--- config.mk ---
export PLATFORM = ihp-sg13g2
export DESIGN_NAME = priority_encoder_stream
export DESIGN_NICKNAME = d
export VERILOG_FILES = /design/src/rtl/priority_encoder_stream.sv
export SDC_FILE = /design/constraint.sdc
export NUM_CORES = 1
export LEC_CHECK = 0
export CORE_AREA = 20 20 83 86
export DETAILED_ROUTE_END_ITERATION = 7
export DIE_AREA = 0 0 103 106
export DONT_BUFFER_PORTS = 1
export PLACE_DENSITY_LB_ADDON = 0.12
export SYNTH_ARGS = -nofsm -noshare
export SYNTH_HDL_FRONTEND = slang
export SYNTH_SLANG_ARGS = --single-unit
--- constraint.sdc ---
create_clock -name clk -period 0.9 [get_ports clk]
set_input_delay 0.045 -clock clk [delete_from_list [all_inputs] [get_ports clk]]
set_output_delay 0.045 -clock clk [all_outputs]
set_load 0.05 [all_outputs]
--- src/rtl/priority_encoder_stream.sv ---
// -----------------------------------------------------------------------------
// priority_encoder_stream
//
// This is the registered, streaming successor of the combinational 8-to-3
// priority encoder. Request bits on din are OR-ed into a sticky pending
// vector. Pending indices are then issued one per valid/ready handshake, and
// each issued bit is cleared from pending.
//
// Parameters:
//   N  number of request inputs (2..256), default 8
//   W  index width, $clog2(N) (localparam)
//
// Ports:
//   clk      in   1  rising-edge clock
//   rst_n    in   1  asynchronous active-low reset
//   din      in   N  request bits, OR-ed into pending each edge
//   flush    in   1  synchronous clear of pending and of the output stage
//   dout     out  W  issued index (registered)
//   valid    out  1  dout holds an un-consumed index (registered)
//   ready    in   1  consumer accepts dout when valid && ready
//   pending  out  N  sticky requests not yet issued (registered)
//
// Build option:
//   PENC_ROUND_ROBIN_EN  defined   -> rotating priority. After issuing s, the
//                                     next search starts at (s-1) mod N.
//                        undefined -> fixed priority. The highest index wins
//                                     and no pointer register exists.
//
// Output stage:
//   state | meaning
//   EMPTY | valid=0, the stage can load a new index
//   FULL  | valid=1, dout waits for ready
// The stage is encoded directly by the valid flop.
// -----------------------------------------------------------------------------
module priority_encoder_stream #(
    parameter int N = 8,
    localparam int W = $clog2(N)
) (
    input  logic         clk,
    input  logic         rst_n,
    input  logic [N-1:0] din,
    input  logic         flush,
    output logic [W-1:0] dout,
    output logic         valid,
    input  logic         ready,
    output logic [N-1:0] pending
);

    logic [N-1:0] pending_q;
    logic [W-1:0] dout_q;
    logic         valid_q;

    logic         load;
    logic         found;
    logic [W-1:0] sel;
    logic         issue;
    logic [N-1:0] clr_onehot;
    logic [N-1:0] pending_next;

    assign load  = !valid_q || ready;
    assign found = |pending_q;
    assign issue = load && found;

`ifdef PENC_ROUND_ROBIN_EN
    localparam int WP = W + 1;

    logic [W-1:0]   ptr_q;
    logic [W-1:0]   ptr_next;
    logic [2*N-1:0] dbl;
    logic [2*N-1:0] dbl_shift;
    logic [N-1:0]   rot;
    logic [W-1:0]   rot_sel;
    logic [WP-1:0]  sel_sum;

    // Rotate pending right by ptr+1. After that, rot[N-1] is pending[ptr] and
    // lower rot bits walk downward from ptr with wrap. The highest set bit of
    // rot is therefore the first hit of the rotating search.
    always_comb begin
        dbl       = {pending_q, pending_q};
        dbl_shift = dbl >> ({1'b0, ptr_q} + WP'(1));
        rot       = dbl_shift[N-1:0];
    end

    always_comb begin
        rot_sel = '0;
        for (int i = 0; i < N; i++) begin
            if (rot[i]) begin
                rot_sel = W'(i);
            end
        end
    end

    // Map the rotated position back to a request index: (m + ptr + 1) mod N.
    // The sum is at most 2N-1, so one conditional subtract is enough.
    always_comb begin
        sel_sum = {1'b0, rot_sel} + {1'b0, ptr_q} + WP'(1);
        if (sel_sum >= WP'(N)) begin
            sel_sum = sel_sum - WP'(N);
        end
        sel = sel_sum[W-1:0];
    end

    assign ptr_next = (sel == '0) ? W'(N - 1) : (sel - W'(1));

    // The pointer moves only on a load that actually issues an index.
    // A flush leaves it unchanged.
    always_ff @(posedge clk or negedge rst_n) begin
        if (!rst_n) begin
            ptr_q <= W'(N - 1);
        end else if (!flush && issue) begin
            ptr_q <= ptr_next;
        end
    end
`else
    // Fixed priority: the highest set index wins. Later loop iterations
    // override earlier ones, so the top bit has the final say.
    always_comb begin
        sel = '0;
        for (int i = 0; i < N; i++) begin
            if (pending_q[i]) begin
                sel = W'(i);
            end
        end
    end
`endif

    always_comb begin
        clr_onehot = '0;
        if (issue) begin
            clr_onehot[sel] = 1'b1;
        end
    end

    // The set is applied after the clear. A request re-asserted on the same
    // edge that issues it therefore stays pending.
    assign pending_next = (pending_q & ~clr_onehot) | din;

    always_ff @(posedge clk or negedge rst_n) begin
        if (!rst_n) begin
            pending_q <= '0;
            dout_q    <= '0;
            valid_q   <= 1'b0;
        end else if (flush) begin
            // din is dropped this cycle. dout keeps its last value.
            pending_q <= '0;
            valid_q   <= 1'b0;
        end else begin
            pending_q <= pending_next;
            if (load) begin
                valid_q <= found;
                if (found) begin
                    dout_q <= sel;
                end
            end
        end
    end

    assign dout    = dout_q;
    assign valid   = valid_q;
    assign pending = pending_q;

endmodule

--- ihp-sg13g2_excerpts/config.mk ---
# Excerpt of ihp-sg13g2/config.mk
# A value set with ?= is a default, which the design's own settings replace.
export DONT_USE_CELLS += \
sg13g2_lgcp_1 \
sg13g2_sighold \
sg13g2_slgcp_1 \
sg13g2_dfrbp_2
export CORE_MARGIN ?= 17.5
export PLACE_DENSITY ?= 0.65
export MIN_ROUTING_LAYER    ?= Metal2
export MAX_ROUTING_LAYER    ?= Metal5
--- ihp-sg13g2_excerpts/tech.lef ---
# Excerpt of ihp-sg13g2/lef/sg13g2_tech.lef
LAYER Metal1
  TYPE ROUTING ;
  DIRECTION HORIZONTAL ;
  PITCH 0.42 ;
  WIDTH 0.16 ;
END Metal1
LAYER Metal2
  TYPE ROUTING ;
  DIRECTION VERTICAL ;
  PITCH 0.48 ;
  WIDTH 0.20 ;
END Metal2
LAYER Metal3
  TYPE ROUTING ;
  DIRECTION HORIZONTAL ;
  PITCH 0.42 ;
  WIDTH 0.20 ;
END Metal3
LAYER Metal4
  TYPE ROUTING ;
  DIRECTION VERTICAL ;
  PITCH 0.48 ;
  WIDTH 0.20 ;
END Metal4
LAYER Metal5
  TYPE ROUTING ;
  DIRECTION HORIZONTAL ;
  PITCH 0.42 ;
  WIDTH 0.20 ;
END Metal5
# Excerpt of ihp-sg13g2/lef/sg13g2_stdcell.lef
SITE CoreSite
  CLASS CORE ;
  SIZE 0.48 BY 3.78 ;
END CoreSite
--- ihp-sg13g2_excerpts/setRC.tcl ---
# Excerpt of ihp-sg13g2/setRC.tcl
# Resistance in kohm and capacitance in pF, per um of wire. Final timing uses extracted values instead.
set_layer_rc -layer Metal2 -resistance 2.53519E-03 -capacitance 1.69121E-04
set_layer_rc -layer Metal3 -resistance 1.54329E-03 -capacitance 1.82832E-04
set_layer_rc -layer Metal4 -resistance 6.31424E-04 -capacitance 1.66454E-04
set_layer_rc -layer Metal5 -resistance 6.84051E-04 -capacitance 8.57431E-05
set_wire_rc -signal -resistance 2.07259E-03 -capacitance 1.73072E-04
set_wire_rc -clock -resistance 2.48603E-03 -capacitance 1.44812E-04
--- ihp-sg13g2_excerpts/cells.lib ---
/* Parts of the Liberty data used for synthesis and timing (excerpt, values as in the source).
   Cells: for some kinds of gate, the type with the most total area after synthesis of the first
   run. It also covers part of the worst setup path after layout of the first run. Some of that
   path's arcs have their delay table, in full. Other cells, attributes and tables are omitted. */
/* ihp-sg13g2/lib/sg13g2_stdcell_typ_1p20V_25C.lib */
library (sg13g2_stdcell_typ_1p20V_25C) {
  delay_model : table_lookup;
  capacitive_load_unit (1,pf);
  leakage_power_unit : "1pW";
  time_unit : "1ns";
  voltage_unit : "1V";
  nom_temperature : 25;
  nom_voltage : 1.2;
  operating_conditions (sg13g2_stdcell_typ_1p20V_25C) {
    process : 1;
    temperature : 25;
    voltage : 1.2;
  }
  lu_table_template (TIMING_DELAY_7x7ds1) {
    variable_1 : input_net_transition;
    variable_2 : total_output_net_capacitance;
  }
  cell (sg13g2_a21oi_1) {
    area : 9.072;
    cell_leakage_power : 114.477;
    pin (Y) {
      direction : "output";
      function : "!((A1*A2)+B1)";
    }
    pin (A1) {
      direction : "input";
      capacitance : 0.00301392;
    }
    pin (A2) {
      direction : "input";
      capacitance : 0.00304949;
    }
    pin (B1) {
      direction : "input";
      capacitance : 0.00287829;
    }
  }
  cell (sg13g2_dfrbpq_1) {
    area : 48.9888;
    cell_leakage_power : 510.516;
    pin (Q) {
      direction : "output";
      function : "IQ";
    }
    pin (CLK) {
      direction : "input";
      capacitance : 0.00276968;
    }
    pin (D) {
      direction : "input";
      capacitance : 0.00141962;
    }
    pin (RESET_B) {
      direction : "input";
      capacitance : 0.00508666;
    }
    ff (IQ,IQN) {
      clear : "RESET_B'";
      clocked_on : "CLK";
      next_state : "D";
    }
  }
  cell (sg13g2_dfrbpq_2) {
    area : 50.8032;
    pin (Q) {
      direction : "output";
      function : "IQ";
      timing () {
        related_pin : "CLK";
        timing_sense : non_unate;
        timing_type : rising_edge;
        cell_fall (TIMING_DELAY_7x7ds1) {
          index_1 ("0.0186, 0.0966, 0.174, 0.3294, 0.6408, 1.263, 2.5074");
          index_2 ("0.001, 0.0468, 0.078, 0.1296, 0.216, 0.36, 0.6");
          values ( \
            "0.166796, 0.229169, 0.264228, 0.321604, 0.417295, 0.576601, 0.841756", \
            "0.204373, 0.266674, 0.301771, 0.359087, 0.454836, 0.614001, 0.879566", \
            "0.229688, 0.291984, 0.327085, 0.384473, 0.480137, 0.639458, 0.904642", \
            "0.266348, 0.328652, 0.363775, 0.42114, 0.516847, 0.676008, 0.941281", \
            "0.317347, 0.379652, 0.414753, 0.472102, 0.567793, 0.727, 0.992259", \
            "0.386113, 0.448498, 0.483598, 0.540978, 0.636648, 0.795895, 1.06114", \
            "0.47277, 0.535037, 0.570129, 0.627507, 0.723248, 0.882508, 1.14765" \
          );
        }
      }
    }
    pin (CLK) {
      direction : "input";
      capacitance : 0.00277906;
    }
    pin (D) {
      direction : "input";
      capacitance : 0.00142328;
    }
    pin (RESET_B) {
      direction : "input";
      capacitance : 0.00513072;
    }
    ff (IQ,IQN) {
      clear : "RESET_B'";
      clocked_on : "CLK";
      next_state : "D";
    }
  }
  cell (sg13g2_nand2_2) {
    area : 10.8864;
    pin (Y) {
      direction : "output";
      function : "!(A*B)";
      timing () {
        related_pin : "B";
        timing_sense : negative_unate;
        timing_type : combinational;
        cell_fall (TIMING_DELAY_7x7ds1) {
          index_1 ("0.0186, 0.0966, 0.174, 0.3294, 0.6408, 1.263, 2.5074");
          index_2 ("0.001, 0.0468, 0.078, 0.1296, 0.216, 0.36, 0.6");
          values ( \
            "0.0335398, 0.133185, 0.199677, 0.309473, 0.493418, 0.799786, 1.31017", \
            "0.0573555, 0.170153, 0.237361, 0.347459, 0.53152, 0.838136, 1.34871", \
            "0.0707263, 0.201703, 0.271956, 0.383336, 0.567648, 0.874229, 1.38559", \
            "0.0874377, 0.253501, 0.332187, 0.450887, 0.638709, 0.946017, 1.45676", \
            "0.109149, 0.33448, 0.431088, 0.567201, 0.771483, 1.08904, 1.60204", \
            "0.141235, 0.454795, 0.580609, 0.752435, 0.993675, 1.34648, 1.8855", \
            "0.190172, 0.620193, 0.797667, 1.02807, 1.33693, 1.76615, 2.37824" \
          );
        }
      }
    }
    pin (A) {
      direction : "input";
      capacitance : 0.00559162;
    }
    pin (B) {
      direction : "input";
      capacitance : 0.00571313;
    }
  }
  cell (sg13g2_o21ai_1) {
    area : 9.072;
    cell_leakage_power : 126.64;
    pin (Y) {
      direction : "output";
      function : "!((A1+A2)*B1)";
    }
    pin (A1) {
      direction : "input";
      capacitance : 0.00337155;
    }
    pin (A2) {
      direction : "input";
      capacitance : 0.0033406;
    }
    pin (B1) {
      direction : "input";
      capacitance : 0.00320963;
    }
  }
}
* Use of the excerpt's cells after synthesis of the first run *
instances and area
  cell              number  area (µm²)
  dfrbpq_1          12      587.9
  a21oi_1           11      99.8
  o21ai_1           9       81.6
  nand2_2           1       10.9
  other types (11)  28      264.9
  total             61      1045.1

* Slew, load and delay along the final worst setup path of the first run *
With extracted wires. A load is pins plus wire; the timer also models wire resistance, so a delay can differ from the table's value at that load.

start of the path
  path type = register to register
  clock arrival at the launching flip-flop = 0.1609 ns

arcs
  cell      arc       edges         input wire delay (ns)  input transition (ns)  load (pF)  arc delay (ns)
  dfrbpq_2  CLK to Q  rise to fall  0.0000                 0.0648                 0.0176     0.2114
  nor4_2    A to Y    fall to rise  0.0003                 0.0397                 0.0144     0.1985
  nand2_2   B to Y    rise to fall  0.0001                 0.1760                 0.0270     0.1454
  nor3_1    B to Y    fall to rise  0.0003                 0.1068                 0.0049     0.1340
  a21oi_1   A2 to Y   rise to fall  0.0000                 0.1049                 0.0022     0.0802

at the end point
  data arrival time = 0.9312 ns
  required time = 0.9700 ns
  setup slack = 0.0388 ns

==> out/metrics.sh, run 1 <==
OUTCOME='completed'
GLOBALPLACE.CONGESTION=0.5158
AREAGROWTHSYNTHTOFINISH_PCT=32.81
IRDROPWORSTVDD_mV=3.739
STARTING_UTILIZATION_OF_THE_CORE_AREA_PCT=27.69
WORST-SLEW-PIN-TRANSITION_NS=0.2558
IO_BUFFER_COUNT=0
SETUP.WORST_PATH.CLASS='reg2reg'
END_KIND='flip-flop'
FAMILY_WITH_THE_MOST_DELAY_ON_THE_WORST_PATH='simple AND/OR/NAND/NOR gates'
LAYOUT_MIN_CYCLE_TIME_NS=0.8612
DIE_HEIGHT_MICRONS=106
POWER_DENSITY_nW_PER_UM2=901.5
FINAL.HOLD.WORST_SLACK_NS=0.008924
PLACED_CELLS=75
PLACEMENT_ROWS=16
TRITONCTS='done'
CLOCK_SINKS=12
CRITICAL_PATH.N_BUFFERS_INVERTERS=0
CTSLONGESTPATHBUFFERS=2
REPORT.FINAL.SLEW_VIOL_COUNT=0
SYNTHMOSTINSTANTIATEDCELL='dfrbpq_1'
SYNTHCELLS=61
GLOBALROUTEOVERFLOWTOTAL=0
FF2FF_PATH_DEPTH=4
CTS_INSERTED_BUFFERS=3
DRC_MARKERS=0
WELL_TAP_COUNT=0
METAL3_WIRELENGTH_MM=1.102
FINAL.FILL_COUNT=270
SYNTH_TOP_AREA_SHARE_PCT=56.25
STARTPOINT_OF_THE_MOST_CRITICAL_REGISTER_TO_REGISTER_PATH='pending[7]'
SYNTH.YOSYS.SEQ_AREA_SHARE_PCT=56.25
HOLD_PATH.STARTPOINT='flush'
ROUTE.DETAILED.WL_PER_INST_MICRONS=25.06
IOPINCOUNT=24
MAX_FANOUT_VIOLATION_COUNT=0
WL_METAL4_MICRONS=35
LAYOUT.NETS=106
CAP_VIOL_MAX_COUNT=0
REGAREA_SQ_UM=602.4
PIN_COUNT_OF_THE_BIGGEST_NET_ENTERING_GLOBAL_ROUTING=13
WORSTHOLDPATHCELLS=3
DRT-PASS1-ITER-COUNT=4
WORST-PATH-MAX-FANOUT=5
FINAL.PERIOD_UTILIZATION_PCT=95.69
CP_DATA_ARRIVAL_TIME_NS=0.93
YS_TOP_CELLS_BY_AREA='dfrbpq_1 56%, a21oi_1 9.5%, o21ai_1 7.8%'
CAPTURING_POINT_OF_THE_WORST_REG2REG_PATH='pending[1]'
DESIGN_POWER_TOTAL_mW=1.251
TOTALWIRELENGTH_MM=2.331
POSTSYNTHAREAPERCELL_SQ_UM=17.13
TIMING.SETUP.TNS_NS=0
GRT_ANTENNA_BEFORE_REPAIR=0
FIRST_GLOBAL_VIAS=553
CRIT_CHAIN='nor4_2 > nand2_2 > nor3_1 > a21oi_1'
SYNTH_TOP_AREA_CELL='dfrbpq_1'
CLK-INSERTION-DELAY-LATE_NS=0.17
CRITPATHLAUNCHTYPE='flip-flop'
SYNTH.YOSYS.WARNINGS=1
DESIGN.CORE.AREA_SQ_UM=3774
FINCLKSKEW_NS=0.01405
SYNTH_NETS=73
DETAIL_ROUTE.VIAS_PER_CELL=5.796
RSZ0062_AT_GRT='true'
POSTSYNTH.TOPFLOPCELL='dfrbpq_1'
LAYOUT.CELLS.NON_FILLER=93
NUM_ANTENNA_CELLS=0
LEAK_PWR_nW=150.7
SETUP.REG_TO_REG.WORST_SLACK_NS=0.04
FINAL_CORE_UTILIZATION_PCT=36.78
WL_METAL2_MM=1.193
DIE_AREA_SQ_UM=10920
NETLIST_AREA_SQ_UM=1045
POST_CTS.RESIZED_INSTANCES=0
TIMING.HOLD.WORST.CLASS='in2reg'
LAYOUT-DRIVE-GT1-SHARE_PCT=16.13
STANDARD_CELL_WITH_THE_MAXIMUM_STAGE_DELAY_ON_THE_CRITICAL_PATH='dfrbpq_2'
TOTAL_VIA_COUNT_AFTER_DETAILED_ROUTING=539
DETAILEDPLACEMENTHPWL_MM=1.799
SETUP_VIOLATIONS=0
CLK_PIN_SLEW_NS=0.08
SYNTH_CELL_TYPES=15
INITIALDRTVIOLATIONCOUNT=42
WORSTHOLDENDPOINT='pending[1]'
SLEW-LIMIT-HEADROOM_PCT=89.80
MAX_STAGE_DELAY_NS=0.21
TIMING_HOLD_VIOLATIONS_FINAL=0
CTS_HTREE_LEVELS=1
DIE_X_MICRONS=103
MULTI_INPUT_COMB_AREA_SQ_UM=419.1
POSTROUTEANTENNANETS=0
FMAX_GHz=1.161
GR-USAGE-ALL-LAYERS_PCT=3.083
YS_TOP_CELLS_BY_COUNT='12 x dfrbpq_1, 11 x a21oi_1, 9 x o21ai_1, 7 x inv_1, 5 x nor2_1'
CLK_ROOT_BUFFER_CELL='buf_2'
CRIT_REQUIRED_NS=0.97
YOSYS_REGISTER_BITS=12
GRT_FIRST_PASS_WIRELENGTH_MM=3.600
[where the power goes]
group | switching, mW | internal [mW]
registers | 0.0259 | 0.780
clock network | 0.116 | 0.0793
logic | 0.163 | 0.0872
total | 0.305 | 0.946
[area by class of cell]
class	instances	share of cell area [%]
clock buffer	4	2.484
inverter	7	2.745
multi-input combinational	42	30.20
sequential	12	43.40
timing repair buffer	28	21.18
[registers in the layout, summed over array words and instances, names as in the netlist]
signal,count
valid,1
dout,3
pending,8
[cell usage in the layout (no fill, tap or decap)]
cell type and n:
mux2_1 2, a21o_1 1, nand2_1 2, nor2b_1 2, dlygate4sd3_1 10, or2_1 1
buf_1 19, inv_1 7, nor4_2 2, nand2_2 1, nand2b_1 3, nor3_1 2
or2_2 1, o21ai_1 9, nor2_1 5, dfrbpq_1 4, a21oi_1 11, buf_2 3
dfrbpq_2 8
[worst reg2reg max path, stage delays in order (launching register included)]
cell	delay, ns
dfrbpq_2	0.21
nor4_2	0.20
nand2_2	0.15
nor3_1	0.13
a21oi_1	0.08
[metal layers]
layer	vias to the layer above	part of all wire, %	GRT usage [%]
Metal1	284	-	-
Metal2	243	51	7.540
Metal3	12	47	5.135
Metal4	0	1.5	0
Metal5	-	0	0
[worst max-delay path by stage]
stage          cells past startpoint  startpoint  slack [ns]    endpoint
2_1_floorplan                      3  pending[5]      -0.002     dout[0]
3_3_place_gp                       4  pending[5]        0.04  pending[0]
3_5_place_dp                       4  pending[5]        0.03  pending[0]
4_1_cts                            4  pending[5]        0.01  pending[0]
5_1_grt                            4  pending[7]       -0.04  pending[0]
6_report                           4  pending[7]        0.04  pending[1]
[kinds of logic (layout without fill, tap and decap cells)]
kind of cell	count (synthesis)	count (layout)	share of synthesized area, %
AO/OA/AOI/OAI	21	21	18.58
buffers and inverters	7	39	3.646
flip-flops	12	12	56.25
multiplexers	2	2	3.472
AND/OR/NAND/NOR	19	19	18.06
[per-stage QoR]
step	setup slack, ns	cell area [sq um]
after CTS	0.01453	1359
final	0.03877	1388
after detailed placement	0.03318	1161
after floorplan	-0.001692	1060
after global routing	-0.03750	1388
after global placement	0.04140	1161
[what timing repair did]
| action | in CTS | in global routing |
|---|---|---|
| hold buffers | 10 | 0 |
| setup buffers | 0 | 2 |
| endpoints found under the setup margin | 0 | 5 |
| hold endpoints to repair | 21 | 0 |
Note: power is estimated with default switching activity, not from simulation.
==> inputs of run 2 (changes only) <==
Settings changed: ABC_AREA from default to 1, CELL_PAD_IN_SITES_DETAIL_PLACEMENT from default to 1, CELL_PAD_IN_SITES_GLOBAL_PLACEMENT from default to 2.
==> out/metrics.sh, run 2 <==
OUTCOME='completed'
CTSLONGESTPATHBUFFERS=2  # unchanged
DESIGN_POWER_TOTAL_mW=1.296  # +3.6%
SLEW-LIMIT-HEADROOM_PCT=90.17  # +0.38 points
CELL_AREA_REPORTED_AFTER_DETAILED_PLACEMENT_SQ_UM=1225  # +5.5%
REPORT.FINAL.SLEW_VIOL_COUNT=0  # unchanged
SYNTH_TOP_AREA_CELL='dfrbpq_1'
CLK-INSERTION-DELAY-LATE_NS=0.17  # about the same
FINCLKSKEW_NS=0.001351  # -0.01270 ns
GRT_ANTENNA_BEFORE_REPAIR=0  # unchanged
IO_BUFFER_COUNT=0  # unchanged
DETAIL_ROUTE.VIAS_PER_CELL=5.009  # -14%
CRIT_REQUIRED_NS=0.96  # about the same
DIE_HEIGHT_MICRONS=106  # unchanged
TOTALWIRELENGTH_MM=2.556  # +9.7%
GLOBALROUTEOVERFLOWTOTAL=0  # unchanged
CTS_INSERTED_BUFFERS=3  # unchanged
PLACEMENT_ROWS=16  # unchanged
YS_TOP_CELLS_BY_COUNT='14 x inv_1, 13 x nand2_1, 12 x dfrbpq_1, 8 x a21oi_1, 5 x nor2_1'
MAX_STAGE_DELAY_NS=0.21  # about the same
SYNTH.YOSYS.SEQ_AREA_SHARE_PCT=52.43  # -3.8 points
INITIALDRTVIOLATIONCOUNT=12  # -71%
SYNTH_NETS=86  # +18%
WORSTHOLDPATHCELLS=3  # unchanged
FF2FF_PATH_DEPTH=6  # +2
CLK_ROOT_BUFFER_CELL='buf_2'
RSZ0062_AT_GRT='true'
STARTING_UTILIZATION_OF_THE_CORE_AREA_PCT=29.71  # +2.0 points
CTS_HTREE_LEVELS=1  # unchanged
CLK_PIN_SLEW_NS=0.07  # about the same
DESIGN.CORE.AREA_SQ_UM=3774  # unchanged
SETUP.REG_TO_REG.WORST_SLACK_NS=0.03  # about the same
GLOBALPLACE.CONGESTION=0.5039  # -2.3%
SETUP_VIOLATIONS=0  # unchanged
FIRST_GLOBAL_VIAS=599  # +8.3%
PLACED_CELLS=86  # +15%
HOLD_PATH.STARTPOINT='flush'
STARTPOINT_OF_THE_MOST_CRITICAL_REGISTER_TO_REGISTER_PATH='pending[5]'
CP_DATA_ARRIVAL_TIME_NS=0.93  # about the same
AREAGROWTHSYNTHTOFINISH_PCT=36.25
MULTI_INPUT_COMB_AREA_SQ_UM=471.7  # +13%
YS_TOP_CELLS_BY_AREA='dfrbpq_1 52%, nand2_1 8.4%, inv_1 6.8%'
SYNTH_CELL_TYPES=17  # +2
POSTROUTEANTENNANETS=0  # unchanged
NUM_ANTENNA_CELLS=0  # unchanged
SETUP.WORST_PATH.CLASS='reg2reg'
MOSTFREQUENTLAYOUTCELLS='24 x buf_1, 12 x inv_1, 10 x dlygate4sd3_1, 9 x dfrbpq_2'
SYNTHMOSTINSTANTIATEDCELL='inv_1'
IRDROPWORSTVDD_mV=4.016  # +7.4%
MAX_FANOUT_VIOLATION_COUNT=0  # unchanged
TOTAL_VIA_COUNT_AFTER_DETAILED_ROUTING=551  # +2.2%
CRITPATHLAUNCHTYPE='flip-flop'
POWER_DENSITY_nW_PER_UM2=848.3  # -5.9%
NETLIST_AREA_SQ_UM=1121  # +7.3%
WELL_TAP_COUNT=0  # unchanged
DRT-PASS1-ITER-COUNT=2  # -2
TIMING.CRITICAL_PATH.MODE_CELL='nand2_2'
CRIT_CHAIN='nor2_2 > nand2_2 > inv_2 > a21oi_2 > nand2_2 > mux2_1'
LAYOUT_MIN_CYCLE_TIME_NS=0.8729  # +0.01169 ns
TRITONCTS='done'
IOPINCOUNT=24  # unchanged
TIMING.HOLD.WORST.CLASS='in2reg'
POSTSYNTHAREAPERCELL_SQ_UM=15.15  # -12%
CAPTURING_POINT_OF_THE_WORST_REG2REG_PATH='dout[0]'
LAYOUT-DRIVE-GT1-SHARE_PCT=30.00  # +14 points
LEAK_PWR_nW=138.9  # -7.9%
LAYOUT.CELLS.NON_FILLER=110  # +18%
WORST-PATH-MAX-FANOUT=6  # +1
SYNTH_TOP_AREA_SHARE_PCT=52.43  # -3.8 points
CRITICAL_PATH.N_BUFFERS_INVERTERS=1  # +1
FINAL_DESIGN_AREA_NO_FILL_SQ_UM=1528  # +10%
END_KIND='flip-flop'
WORSTHOLDENDPOINT='valid'
TIMING_HOLD_VIOLATIONS_FINAL=0  # unchanged
GRT_FIRST_PASS_WIRELENGTH_MM=3.708  # +3.0%
DRC_MARKERS=0  # unchanged
COMMONEST_NON_FILL_NON_TAP_CELL_IN_THE_LAYOUT='buf_1'
NUMBER_OF_FLIP_FLOPS_UNDER_THE_LARGEST_REGISTER_NAME=8  # unchanged
POSTSYNTH.TOPFLOPCELL='dfrbpq_1'
TIMING.SETUP.TNS_NS=0  # unchanged
FINAL.HOLD.WORST_SLACK_NS=0.04760  # +0.03868 ns
YOSYS_REGISTER_BITS=12  # unchanged
FINAL.FILL_COUNT=274  # +1.5%
GR-USAGE-ALL-LAYERS_PCT=3.217  # +0.13 points
WORST-SLEW-PIN-TRANSITION_NS=0.2464  # -0.009418 ns
REGAREA_SQ_UM=604.2  # +0.30%
SYNTHCELLS=74  # +21%
SYNTH.YOSYS.WARNINGS=1  # unchanged
STANDARD_CELL_WITH_THE_MAXIMUM_STAGE_DELAY_ON_THE_CRITICAL_PATH='dfrbpq_2'
ROUTE.DETAILED.WL_PER_INST_MICRONS=23.24  # -7.3%
DETAILEDPLACEMENTHPWL_MM=1.927  # +7.1%
FAMILY_WITH_THE_MOST_DELAY_ON_THE_WORST_PATH='simple AND/OR/NAND/NOR gates'
LAYOUT.NETS=123  # +16%
FMAX_GHz=1.146  # -1.3%
DIE_AREA_SQ_UM=10920  # unchanged
DIE_X_MICRONS=103  # unchanged
PIN_COUNT_OF_THE_BIGGEST_NET_ENTERING_GLOBAL_ROUTING=13  # unchanged
CAP_VIOL_MAX_COUNT=0  # unchanged
CLOCK_SINKS=12  # unchanged
FINAL.PERIOD_UTILIZATION_PCT=96.99  # +1.3 points
-- run 2: changes by cell type after synthesis, moves of 3 or more --
cell      previous run  this run
o21ai_1              9         3
nand3_1              0         3
a21oi_1             11         8
nor2_2               0         4
inv_1                7        14
nand2b_1             3         0
nand2_1              2        13
-- run 2: worst max path at each step --
stage               start         end  depth (start not counted)
6_report       pending[5]     dout[0]                          6
4_1_cts        pending[2]  pending[3]                         10
2_1_floorplan  pending[7]     dout[0]                          6
3_5_place_dp   pending[2]  pending[3]                         10
3_3_place_gp   pending[2]  pending[3]                         10
5_1_grt        pending[4]     dout[0]                          6
-- run 2: layout make-up --
class	count	area share (%)
clock buffers	4	2.257
inverters	15	5.701
multi-input cells	46	30.88
flip-flops and latches	12	39.55
repair buffers	33	21.62
-- run 2: worst register-to-register path, stage by stage, from the launching register on --
cell and delay [ns]:
dfrbpq_2 0.21, nor2_2 0.08, nand2_2 0.09, inv_2 0.04, a21oi_2 0.08, nand2_2 0.09, mux2_1 0.17
-- run 2: what timing repair did --
item / in CTS / in global routing
endpoints found under the setup margin: 2 / 8
gates resized for setup: 1 / 8
hold buffers: 10 / 0
endpoints found under the hold margin: 21 / 0
setup buffers: 1 / 6
pin swaps: 0 / 7
-- run 2: where the power goes --
part,internal (mW),total (mW),switching (mW)
combinational,0.0988,0.297,0.198
clock,0.0793,0.192,0.113
sequential,0.786,0.806,0.0208
total,0.964,1.30,0.332
-- run 2: logic make-up after synthesis --
| family | count (synthesis) | share of synthesized area (%) |
|---|---|---|
| AOI/OAI and AO/OA | 14 | 12.46 |
| buffers and inverters | 16 | 8.091 |
| DFF | 12 | 52.43 |
| muxes | 1 | 1.618 |
| and+or+nand+nor | 31 | 25.40 |
-- run 2: through the flow --
| stage | utilization, % | setup WS [ns] |
|---|---|---|
| 2_1_floorplan | - | -0.001878 |
| 3_3_place_gp | 32.45 | -0.01421 |
| 3_5_place_dp | 32.45 | -0.02409 |
| 4_1_cts | 37.98 | 0.00002742 |
| 5_1_grt | 40.48 | -0.04455 |
| 6_report | 40.48 | 0.02708 |
-- run 2: per-layer routing --
metal / share of wire [%] / wire length, microns / global-route usage [%]
Metal2: 56 / 1419 / 7.862
Metal3: 44 / 1114 / 5.365
Metal4: 0.86 / 22 / 0
Metal5: 0 / 0 / 0
==> inputs of run 3 (changes only) <==
Settings changed: REMOVE_ABC_BUFFERS from default to 1.
==> out/metrics.sh, run 3 (synthesis results as in run 2) <==
FINAL.HOLD.WORST_SLACK_NS=0.04626  # -0.001346 ns
PLACEMENT_ROWS=16  # unchanged
MOSTFREQUENTLAYOUTCELLS='26 x buf_1, 13 x inv_1, 10 x dlygate4sd3_1, 8 x nand2_2, 8 x nand2_1'
REPORT.FINAL.SLEW_VIOL_COUNT=0  # unchanged
TOTAL_VIA_COUNT_AFTER_DETAILED_ROUTING=567  # +2.9%
IRDROPWORSTVDD_mV=4.571  # +14%
CLK-INSERTION-DELAY-LATE_NS=0.17  # about the same
LAYOUT.CELLS.NON_FILLER=113  # +2.7%
FINAL.FILL_COUNT=277  # +1.1%
PIN_COUNT_OF_THE_BIGGEST_NET_ENTERING_GLOBAL_ROUTING=13  # unchanged
TRITONCTS='done'
DETAILEDPLACEMENTHPWL_MM=1.944  # +0.86%
POST-ROUTE-WORST-SETUP-SLACK_NS=0.02550  # -0.001577 ns
FINAL.PERIOD_UTILIZATION_PCT=97.17  # +0.18 points
CLK_PIN_SLEW_NS=0.07  # about the same
METAL3_WIRELENGTH_MM=1.255  # +13%
FAMILY_WITH_THE_MOST_DELAY_ON_THE_WORST_PATH='compound AO/OA/AOI/OAI gates'
SLEW-LIMIT-HEADROOM_PCT=90.12  # about the same
TIMING_HOLD_VIOLATIONS_FINAL=0  # unchanged
CRIT_REQUIRED_NS=0.95  # about the same
SETUP_VIOLATIONS=0  # unchanged
CP_DATA_ARRIVAL_TIME_NS=0.92  # about the same
COMMONEST_NON_FILL_NON_TAP_CELL_IN_THE_LAYOUT='buf_1'
DESIGN.CORE.AREA_SQ_UM=3774  # unchanged
SETUP.WORST_PATH.CLASS='reg2reg'
STARTPOINT_OF_THE_MOST_CRITICAL_REGISTER_TO_REGISTER_PATH='pending[1]'
OUTCOME='completed'
CRIT_CHAIN='nor2_2 > nor2b_2 > a21oi_2 > buf_1 > a21o_1 > a21oi_1'
GRT_FIRST_PASS_WIRELENGTH_MM=3.628  # -2.2%
CLOCK_SINKS=12  # unchanged
FIRST_GLOBAL_VIAS=565  # -5.7%
FINCLKSKEW_NS=0.003480  # +0.002129 ns
TOTALWIRELENGTH_MM=2.605  # +1.9%
CTSLONGESTPATHBUFFERS=2  # unchanged
LAYOUT_MIN_CYCLE_TIME_NS=0.8745  # +0.001577 ns
NUMBER_OF_FLIP_FLOPS_UNDER_THE_LARGEST_REGISTER_NAME=8  # unchanged
DRT-PASS1-ITER-COUNT=4  # +2
LEAK_PWR_nW=137.5  # -1.0%
WELL_TAP_COUNT=0  # unchanged
PLACED_CELLS=89  # +3.5%
POST_PLACEMENT_SETUP_SLACK_NS=0.007507  # +0.03159 ns
CLK_ROOT_BUFFER_CELL='buf_2'
ROUTE.DETAILED.WL_PER_INST_MICRONS=23.05  # -0.79%
MAX_STAGE_DELAY_NS=0.21  # about the same
WORST-SLEW-PIN-TRANSITION_NS=0.2476  # +0.001200 ns
DIE_AREA_SQ_UM=10920  # unchanged
FF2FF_PATH_DEPTH=6  # unchanged
POWER_DENSITY_nW_PER_UM2=830.0  # -2.2%
LAYOUT-DRIVE-GT1-SHARE_PCT=26.55  # -3.5 points
WORSTHOLDPATHCELLS=3  # unchanged
RSZ0062_AT_GRT='true'
DRC_MARKERS=0  # unchanged
INITIALDRTVIOLATIONCOUNT=18  # +6
GR-USAGE-ALL-LAYERS_PCT=3.266  # +0.048 points
DETAIL_ROUTE.VIAS_PER_CELL=5.018  # +0.17%
LAYOUT.NETS=127  # +3.3%
END_KIND='flip-flop'
WL_METAL2_MM=1.350  # -4.9%
CRITPATHLAUNCHTYPE='flip-flop'
STANDARD_CELL_WITH_THE_MAXIMUM_STAGE_DELAY_ON_THE_CRITICAL_PATH='dfrbpq_2'
STARTING_UTILIZATION_OF_THE_CORE_AREA_PCT=29.71  # unchanged
WORST-PATH-MAX-FANOUT=3  # -3
MAX_FANOUT_VIOLATION_COUNT=0  # unchanged
CAPTURING_POINT_OF_THE_WORST_REG2REG_PATH='pending[5]'
IOPINCOUNT=24  # unchanged
TIMING.HOLD.WORST.CLASS='in2reg'
DIE_HEIGHT_MICRONS=106  # unchanged
NUM_ANTENNA_CELLS=0  # unchanged
SETUP.REG_TO_REG.WORST_SLACK_NS=0.03  # about the same
WORSTHOLDENDPOINT='valid'
GRT_ANTENNA_BEFORE_REPAIR=0  # unchanged
TIMING.SETUP.TNS_NS=0  # unchanged
WL_METAL4_MICRONS=0  # -100%
AREAGROWTHSYNTHTOFINISH_PCT=38.03
GLOBALROUTEOVERFLOWTOTAL=0  # unchanged
CTS_INSERTED_BUFFERS=3  # unchanged
HOLD_PATH.STARTPOINT='ready'
CRITICAL_PATH.N_BUFFERS_INVERTERS=1  # unchanged
CTS_HTREE_LEVELS=1  # unchanged
FMAX_GHz=1.144  # -0.18%
CAP_VIOL_MAX_COUNT=0  # unchanged
IO_BUFFER_COUNT=0  # unchanged
DIE_X_MICRONS=103  # unchanged
GLOBALPLACE.CONGESTION=0.5012  # -0.54%
POSTROUTEANTENNANETS=0  # unchanged
[run 3: changes by cell type in the layout (fill, tap and decap cells not counted)]
cell / change
buf_1: +2
inv_1: +1
a21oi_1: -1
dfrbpq_1: +4
dfrbpq_2: -4
a21oi_2: +1
inv_2: -1
buf_2: +1
[run 3: worst max path at each step]
| stage | startpoint | to | cells past startpoint |
|---|---|---|---|
| 2_1_floorplan | pending[6] | dout[1] | 7 |
| 3_3_place_gp | pending[2] | pending[1] | 10 |
| 3_5_place_dp | pending[2] | pending[3] | 10 |
| 4_1_cts | pending[6] | pending[5] | 7 |
| 5_1_grt | pending[0] | pending[2] | 7 |
| 6_report | pending[1] | pending[5] | 6 |
[run 3: repair_timing]
item | in CTS | in global routing
setup buffers | 0 | 8
resized for setup | 1 | 13
hold endpoints to repair | 21 | 0
hold buffers | 10 | 0
pin swaps | 0 | 6
endpoints found under the setup margin | 2 | 9
[run 3: worst register-to-register path: cells and delay by family, from the launching register on]
kind	cells	stage delay, ns
AO/OA/AOI/OAI	3	0.25
flip-flops	1	0.21
AND/OR/NAND/NOR	2	0.20
buffers and inverters	1	0.09
[run 3: power by group]
part | internal, mW | switching, mW | total (mW)
clock network | 0.0671 | 0.113 | 0.181
registers | 0.781 | 0.0178 | 0.799
logic | 0.104 | 0.201 | 0.305
total | 0.952 | 0.332 | 1.28
[run 3: final cells by class]
cell class	instances	area (sq um)	share of cell area [%]
Inverter	15	85.28	5.510
Clock buffer	3	27.22	1.759
Timing Repair Buffer	37	361.1	23.33
Multi-Input combinational cell	46	477.2	30.83
Sequential cell	12	596.9	38.57
[run 3: metal layers]
| layer | vias up | track usage [%] | share of wire [%] |
|---|---|---|---|
| Metal4 | 0 | 0 | 0 |
| Metal5 | - | 0 | 0 |
| Metal3 | 0 | 5.760 | 48 |
| Metal1 | 318 | - | - |
| Metal2 | 249 | 7.540 | 52 |
[run 3: through the flow]
stage,instance area [sq um],utilization [%],power (mW)
after global placement,1232,32.64,1.052
final,1548,41.01,1.285
after floorplan,1114,-,0.9920
after global routing,1548,41.01,1.343
after detailed placement,1232,32.64,1.055
after CTS,1426,37.79,1.268
